**src/rtl/pipe_hazard_ctrl.sv**
```systemverilog
// Stall/flush controller for an N-stage in-order pipeline.
// Merges per-stage stall requests into a prefix stall vector, derives the bubble vector,
// runs a timed flush sequence with a latched redirect PC, watches for stuck stalls and
// keeps stall/flush performance counters.
module pipe_hazard_ctrl #(
    parameter int unsigned N_STAGES     = 6,
    parameter int unsigned PC_W         = 32,
    parameter int unsigned CNT_W        = 32,
    parameter int unsigned FLUSH_CYCLES = 1,
    parameter int unsigned WDOG_CYCLES  = 1024
) (
    input  logic                clk,
    input  logic                rst,
    input  logic [N_STAGES-1:0] stallreq_i,
    input  logic                flush_req_i,
    input  logic [PC_W-1:0]     flush_pc_i,
    output logic [N_STAGES-1:0] stall_o,
    output logic [N_STAGES-1:0] bubble_o,
    output logic                flush_o,
    output logic [PC_W-1:0]     new_pc_o,
    output logic [CNT_W-1:0]    stall_cnt_o,
    output logic [CNT_W-1:0]    flush_cnt_o,
    output logic                wdog_err_o,
    input  logic                wdog_clr_i
);

    localparam int unsigned FW = $clog2(FLUSH_CYCLES + 1);
    localparam int unsigned WW = $clog2(WDOG_CYCLES + 1);
    localparam logic [FW-1:0] FlushLoad = FW'(FLUSH_CYCLES);
    localparam logic [FW-1:0] FlushOne  = FW'(1);
    localparam logic [WW-1:0] WdogLimit = WW'(WDOG_CYCLES);
    localparam logic [WW-1:0] WdogOne   = WW'(1);
    localparam logic [CNT_W-1:0] CntOne = CNT_W'(1);

    typedef enum logic {StIdle, StFlush} state_e;

    state_e             state_q, state_d;
    logic [FW-1:0]      fcnt_q, fcnt_d;
    logic [PC_W-1:0]    pc_q, pc_d;
    logic [CNT_W-1:0]   stall_cnt_q, stall_cnt_d;
    logic [CNT_W-1:0]   flush_cnt_q, flush_cnt_d;
    logic [WW-1:0]      wd_q, wd_d;
    logic               err_q, err_d;
    logic [N_STAGES-1:0] merged;

    // Prefix merge: stage k stalls if it or any later stage requests a stall.
    always_comb begin
        merged = '0;
        for (int k = 0; k < N_STAGES; k++) begin
            merged[k] = |(stallreq_i >> k);
        end
    end

    // Stall only applies in IDLE; reset forces every output low even with live inputs.
    always_comb begin
        stall_o  = (state_q == StIdle && !rst) ? merged : '0;
        bubble_o = (stall_o << 1) & ~stall_o;
        flush_o  = (state_q == StFlush);
        new_pc_o = pc_q;
        stall_cnt_o = stall_cnt_q;
        flush_cnt_o = flush_cnt_q;
        wdog_err_o  = err_q;
    end

    // Flush FSM next state; a request in FLUSH relatches the PC and restarts the hold.
    always_comb begin
        state_d = state_q;
        fcnt_d  = fcnt_q;
        pc_d    = pc_q;
        unique case (state_q)
            StIdle: begin
                if (flush_req_i) begin
                    state_d = StFlush;
                    fcnt_d  = FlushLoad;
                    pc_d    = flush_pc_i;
                end
            end
            StFlush: begin
                if (flush_req_i) begin
                    fcnt_d = FlushLoad;
                    pc_d   = flush_pc_i;
                end else if (fcnt_q == FlushOne) begin
                    state_d = StIdle;
                    fcnt_d  = '0;
                end else begin
                    fcnt_d = fcnt_q - FlushOne;
                end
            end
            default: state_d = StIdle;
        endcase
    end

    // Performance counters and watchdog next state; clear beats a same-cycle set.
    always_comb begin
        stall_cnt_d = stall_o[0] ? stall_cnt_q + CntOne : stall_cnt_q;
        flush_cnt_d = flush_req_i ? flush_cnt_q + CntOne : flush_cnt_q;
        wd_d  = wd_q;
        err_d = err_q;
        if (wdog_clr_i) begin
            wd_d  = '0;
            err_d = 1'b0;
        end else if (stall_o != '0) begin
            wd_d  = (wd_q == WdogLimit) ? wd_q : wd_q + WdogOne;
            err_d = err_q | (wd_d == WdogLimit);
        end else begin
            wd_d = '0;
        end
    end

    // State registers with asynchronous reset.
    always_ff @(posedge clk or posedge rst) begin
        if (rst) begin
            state_q     <= StIdle;
            fcnt_q      <= '0;
            pc_q        <= '0;
            stall_cnt_q <= '0;
            flush_cnt_q <= '0;
            wd_q        <= '0;
            err_q       <= 1'b0;
        end else begin
            state_q     <= state_d;
            fcnt_q      <= fcnt_d;
            pc_q        <= pc_d;
            stall_cnt_q <= stall_cnt_d;
            flush_cnt_q <= flush_cnt_d;
            wd_q        <= wd_d;
            err_q       <= err_d;
        end
    end

endmodule

```
**config.mk**
```make
export PLATFORM = ihp-sg13g2
export DESIGN_NAME = pipe_hazard_ctrl
export DESIGN_NICKNAME = d
export VERILOG_FILES = /design/src/rtl/pipe_hazard_ctrl.sv
export SDC_FILE = /design/constraint.sdc
export NUM_CORES = 1
export LEC_CHECK = 0
export ABC_AREA = 1
export ABC_CLOCK_PERIOD_IN_PS = 2500
export BUFFER_PORTS_ARGS = -buffer_cell sg13g2_buf_2
export CAP_MARGIN = 20
export CORE_ASPECT_RATIO = 0.8
export CORE_UTILIZATION = 52
export DETAILED_ROUTE_END_ITERATION = 7
export GPL_TIMING_DRIVEN = 0
export PLACE_DENSITY_LB_ADDON = 0.08
export SLEW_MARGIN = 15
export SYNTH_ARGS = -nofsm -noshare
export SYNTH_HDL_FRONTEND = slang
export SYNTH_SLANG_ARGS = --single-unit
```
**constraint.sdc**
```tcl
create_clock -name clk -period 2.5 [get_ports clk]
set_input_delay 0.125 -clock clk [delete_from_list [all_inputs] [get_ports clk]]
set_output_delay 0.125 -clock clk [all_outputs]
set_load 0.01 [all_outputs]
```
==> run summary, run 1 <==
status: complete, but fails checks
violated checks: max-fanout violations
gp weighted congestion: 0.535
H-tree levels: 4
antenna cell count: 0
initial antenna violation count: 0
synth unique cells: 27
share of cells above drive strength 1: 30.9%
post-DP HPWL: 12900 um
routed vias/inst: 5.47
pins over their fanout limit: 1
Yosys Warn Count: 1
Syn Nets: 467
die footprint: 26900 um2
DP Worst Slack: 0.545 ns
IO buf count: 150
Worst Skew: 0.00868 ns
worst hold slack: 0.0205 ns
Iteration-0 DRC Markers: 182
Synth area leader: dfrbpq_1
row count: 30
DR WL Metal3: 7010 um
Worst Setup Start Kind: register
Max Cap Violations: 0
most common cell after layout, fill and taps aside: buf_2
Slew Limit Fails: 0
die height: 150 um
Setup Buffers After CTS: 0
endpoint class of the critical path: register
# DRC: 0
Final Net Count: 670
Metal2 WL: 9250 um
Final ANT Viol Nets: 0
Seq/Total Area, Yosys: 62.4%
Tmin final: 1.94 ns
via count: 3434
P&R area growth vs syn: 28.5%
PwrDens: 418 nW/um2
crit path max fanout: 5
unrepaired setup endpoints after global routing: false
post-synth top area share: 62.4%
TritonCTS Sinks: 110
wire length on Metal4: 92 um
core region area: 16300 um2
Die W: 179 um
Final setup viols: 0
synthesized area: 8630 um2
CP arrival: 2.11 ns
vias in the first global route: 3755
root buffer cell: buf_8
TritonCTS buffer count: 17
Hold Violations, Final: 0
Skew-Pair Late Insertion Delay: 0.30 ns
worst min-delay path class: primary input to register
pin count of the biggest net entering global routing: 17
Util after Layout: 68.2%
Pre-antenna DRT Iters: 4
flop and latch count out of synthesis: 110
I/O Pins: 152
fin crit share: 77.5%
Fmax achieved: 0.516 GHz
Avg WL per Cell: 26.0 um
grt ovf: 0
Area contributors post-synth: dfrbpq_1 (62%), mux2_1 (6.7%), xnor2_1 (5.5%)
Mapped Avg Cell Area: 20.3 um2
drt total wl: 16400 um
maximum clock path buffer count: 2
Initial Util: 53.1%
Leakage: 408 nW
Worst-Margin Slew: 0.277 ns
CTS tree: built
first-pass GRT wire length: 25200 um
ys flop type: dfrbpq_1
Critical Path RT: 2.67 ns
worst setup path class: register to register
worst vdd ir: 0.00350 V
max_slew headroom: 88.9%
Synth Instances: 425
clk slew on worst S/H paths: 0.03 ns
most frequent cells in the layout: buf_2 (150), dfrbpq_1 (110), inv_1 (45)
total power: 4.64 mW
Global Route Usage Sum: 8.27%
setup slack after layout: 0.562 ns
tapcell count: 0
[layout make-up]
cell class	instances	area, um2
Buffer	7	50.8
Timing Repair Buffer	184	1700
Multi-Input combinational cell	257	2870
Sequential cell	110	5390
Inverter	50	314
Clock inverter	2	10.9
Tie cell	1	7.26
Fill cell	756	5180
Clock buffer	17	749
[critical path, cell delays in order, from the launching register on]
cell      delay (ns)
dfrbpq_1        0.26
inv_8           0.04
nor3_2          0.10
nand2_2         0.08
nor2_2          0.08
nand2_2         0.07
nor2b_2         0.08
nand3_1         0.20
nor3_2          0.20
nand3_1         0.25
nor3_2          0.19
nand3_1         0.15
xnor2_1         0.12
[power breakdown]
| group | switching [mW] | total [mW] | internal (mW) |
|---|---|---|---|
| logic | 0.232 | 0.476 | 0.244 |
| clock network | 0.492 | 1.45 | 0.960 |
| registers | 0.120 | 2.71 | 2.59 |
| total | 0.845 | 4.64 | 3.79 |
[Yosys cell counts, types with 11 or more instances]
master    instances
mux2_1           32
inv_1            43
nor2b_1          21
xor2_1           16
nand2_1          35
nand3_1          11
dfrbpq_1        110
xnor2_1          33
nor2_1           38
a21oi_1          17
[registers in the layout, summed over array words and instances (netlist names)]
register     count
new_pc_o        32
flush_cnt_o     32
stall_cnt_o     32
wd_q            11
wdog_err_o       1
flush_o          1
fcnt_q           1
[timing repair]
| action | CTS | global route |
|---|---|---|
| endpoints found under the hold margin | 1 | 9 |
| resized for setup | 0 | 0 |
| endpoints found under the setup margin | 0 | 0 |
| hold buffers | 1 | 9 |
[metrics by stage]
stage                     cells  setup TNS, ns  cell area [um2]
final                       628              0            11100
after global routing        628              0            11100
after CTS                   619              0            10900
after floorplan             425              0             8630
after global placement      575         -50.54            10000
after detailed placement    599              0            10200
[kinds of logic after synthesis]
kind of cell | after synthesis | share of synthesized area [%]
buf+inv | 57 | 4.22
mux | 32 | 6.72
flops | 110 | 62.4
simple gates | 152 | 15.8
compound gates | 24 | 2.52
xor+xnor | 49 | 8.24
other cells | 1 | 0.0841
[layer usage]
layer / track usage [%] / part of all wire [%]
Metal3: 12.7 / 43
Metal5: 0 / 0
Metal2: 21.4 / 57
Metal4: 0 / 0.56
[worst paths after layout]
| path | slack (ns) | to | depth (start not counted) | startpoint |
|---|---|---|---|---|
| setup / recovery | 0.56 | flush_cnt_o[30] | 12 | flush_cnt_o[4] |
| hold / removal | 0.02 | new_pc_o[26] | 2 | flush_pc_i[26] |
| setup reg to reg | 0.56 | flush_cnt_o[30] | 12 | flush_cnt_o[4] |
| hold reg to reg | 0.28 | flush_cnt_o[31] | 1 | flush_cnt_o[31] |
| max in group asynchronous | 1.52 | flush_cnt_o[13] | 6 | rst |
| min in group asynchronous | 0.39 | new_pc_o[9] | 4 | rst |
Power figures use the tool's default switching activity.
==> inputs of run 2 (changes only) <==
Settings changed: ABC_CLOCK_PERIOD_IN_PS 2500 to 1550, CORE_UTILIZATION 52 to 47.
Clock period 2.5 ns to 1.55 ns, I/O delays scaled along.
==> run 2 against run 1 <==
Against the previous run:
- the flow finishes with violations (max-fanout violations, negative setup slack)
- core utilization increased by 0.23 points
- die area rose by 8.3%
- sequential share of layout area is 3.7 points lower
- worst setup slack got worse by 0.62 ns
- highest routed layer unchanged
==> run summary, run 2 (synthesis gave the netlist of run 1 again) <==
clk slew on worst S/H paths: 0.03 ns
Global Route Usage Sum: 8.42%
Crit path buffers/inverters: 1
I/O Pins: 152
flop2flop setup slack: -0.06 ns
most frequent cells in the layout: buf_2 (158), buf_1 (91), dfrbpq_1 (85)
routed vias/inst: 5.27
pin count of the biggest net entering global routing: 17
Slew Limit Fails: 0
Avg WL per Cell: 25.3 um
Pre-antenna DRT Iters: 6
number of cells on the worst reg-to-reg path: 13
worst hold slack: 0.0428 ns
FF-to-FF End: flush_cnt_o[30]
CP arrival: 1.79 ns
Fin Setup TNS: -0.378 ns
storage element area: 5430 um2
die footprint: 29100 um2
endpoint class of the critical path: register
Tmin final: 1.61 ns
HP Start: flush_req_i
# DRC: 0
Worst Setup Start Kind: register
Post-DP Area: 10200 um2
most common cell after layout, fill and taps aside: buf_2
grt ovf: 0
Critical R2R Launch: flush_cnt_o[1]
CP max-delay cell: dfrbpq_2
via count: 3790
Worst-Margin Slew: 0.242 ns
drt total wl: 18200 um
worst min-delay path class: primary input to register
Final ANT Viol Nets: 0
Initial Util: 48.7%
P&R area growth vs syn: 40.3%
first-pass GRT wire length: 27700 um
CP delay by family, top: simple AND/OR/NAND/NOR gates
H-tree levels: 4
PwrDens: 638 nW/um2
row count: 31
share of cells above drive strength 1: 34.9%
fin crit share: 104%
Final Net Count: 749
maximum clock path buffer count: 2
crit path max fanout: 4
setup slack after layout: -0.0600 ns
unrepaired setup endpoints after global routing: true
vias in the first global route: 4148
Critical Path RT: 1.73 ns
TritonCTS Sinks: 110
die height: 156 um
Skew-Pair Late Insertion Delay: 0.30 ns
Final setup viols: 9
Iteration-0 DRC Markers: 170
gp weighted congestion: 0.524
TritonCTS buffer count: 17
# fillers: 831
core region area: 17700 um2
Max Cap Violations: 0
Die W: 187 um
pins over their fanout limit: 1
violated checks: max-fanout violations, negative setup slack
worst vdd ir: 0.0104 V
Hold Violations, Final: 0
initial antenna violation count: 0
Leakage: 445 nW
antenna cell count: 0
post-DP HPWL: 13300 um
tapcell count: 0
number of cells after detailed placement: 600
cells along the critical path: nand2_2 > nor3_2 > nand2_2 > nor2_2 > buf_2 > nand2_2 > nor2b_2 > nand3_1 > nor3_2 > nand3_1 > nor3_2 > nand3_1 > xnor2_1
Non-Filler Instances: 719
Hold EP: flush_cnt_o[7]
Fmax achieved: 0.621 GHz
status: complete, but fails checks
max_slew headroom: 90.3%
root buffer cell: buf_8
final instance area: 12100 um2
Worst Skew: 0.00346 ns
multi-input logic area: 2960 um2
Min-Delay Path Depth: 3
Worst path max stage delay: 0.20 ns
CTS tree: built
IO buf count: 150
worst setup path class: register to register
total power: 7.73 mW
run 2: cell count changes in the layout (fill, tap and decap cells not counted), moves of 4 or more:
cell           change
buf_1             +60
dfrbpq_1          -25
dfrbpq_2          +25
dlygate4sd3_1     +23
buf_2              +8
nand2_1            -8
nand2_2            +8
inv_1              -5
inv_2              +5
nor2b_1            -4
nor2b_2            +4
run 2: report_power, final:
part           total, mW  internal (mW)  switching, mW
registers           4.38           4.21          0.169
logic              0.896          0.460          0.436
clock network       2.45           1.64          0.815
run 2: how the worst max path moves through the flow:
stage,start,end,slack (ns),cells after the start
floorplan,flush_cnt_o[4],flush_cnt_o[31],-0.09,12
detailed placement,flush_o,stall_cnt_o[31],-0.52,11
CTS,flush_o,stall_cnt_o[31],-0.08,13
finish,flush_cnt_o[1],flush_cnt_o[30],-0.06,13
global placement,flush_o,stall_cnt_o[31],-0.45,11
global route,flush_o,stall_cnt_o[30],-0.25,12
run 2: final cells by class:
class / count / share of cell area (%)
timing repair buffer: 263 / 20.6
buffer: 7 / 0.419
clock inverter: 2 / 0.0898
sequential: 110 / 44.8
inverter: 50 / 2.67
tie: 1 / 0.0599
multi-input combinational: 257 / 24.4
clock buffer: 29 / 6.90
run 2: what timing repair did:
| item | 4_1_cts | 5_1_grt |
|---|---|---|
| pin swaps | 18 | 19 |
| setup endpoints to repair | 16 | 25 |
| hold buffers | 33 | 0 |
| resized for setup | 11 | 17 |
| endpoints found under the hold margin | 34 | 0 |
| setup buffers | 49 | 18 |
run 2: metal layers:
metal | share of wire, % | global-route usage, % | wire [um]
Metal5 | 0 | 0 | 0
Metal4 | 1.2 | 0 | 225
Metal3 | 42 | 13.1 | 7630
Metal2 | 57 | 21.5 | 10300
run 2: stage by stage:
step / worst slack [ns] / util (%)
3_5_place_dp: -0.517 / 57.7
3_3_place_gp: -0.446 / 56.7
5_1_grt: -0.252 / 68.4
4_1_cts: -0.0768 / 67.8
2_1_floorplan: -0.0911 / -
6_report: -0.0600 / 68.4
run 2: worst min-delay path: cells and delay by family:
kind | cells | cell delay, ns
xor gates and xnor gates | 1 | 0.05
buffers and inverters | 1 | 0.07
and+or+nand+nor | 1 | 0.10
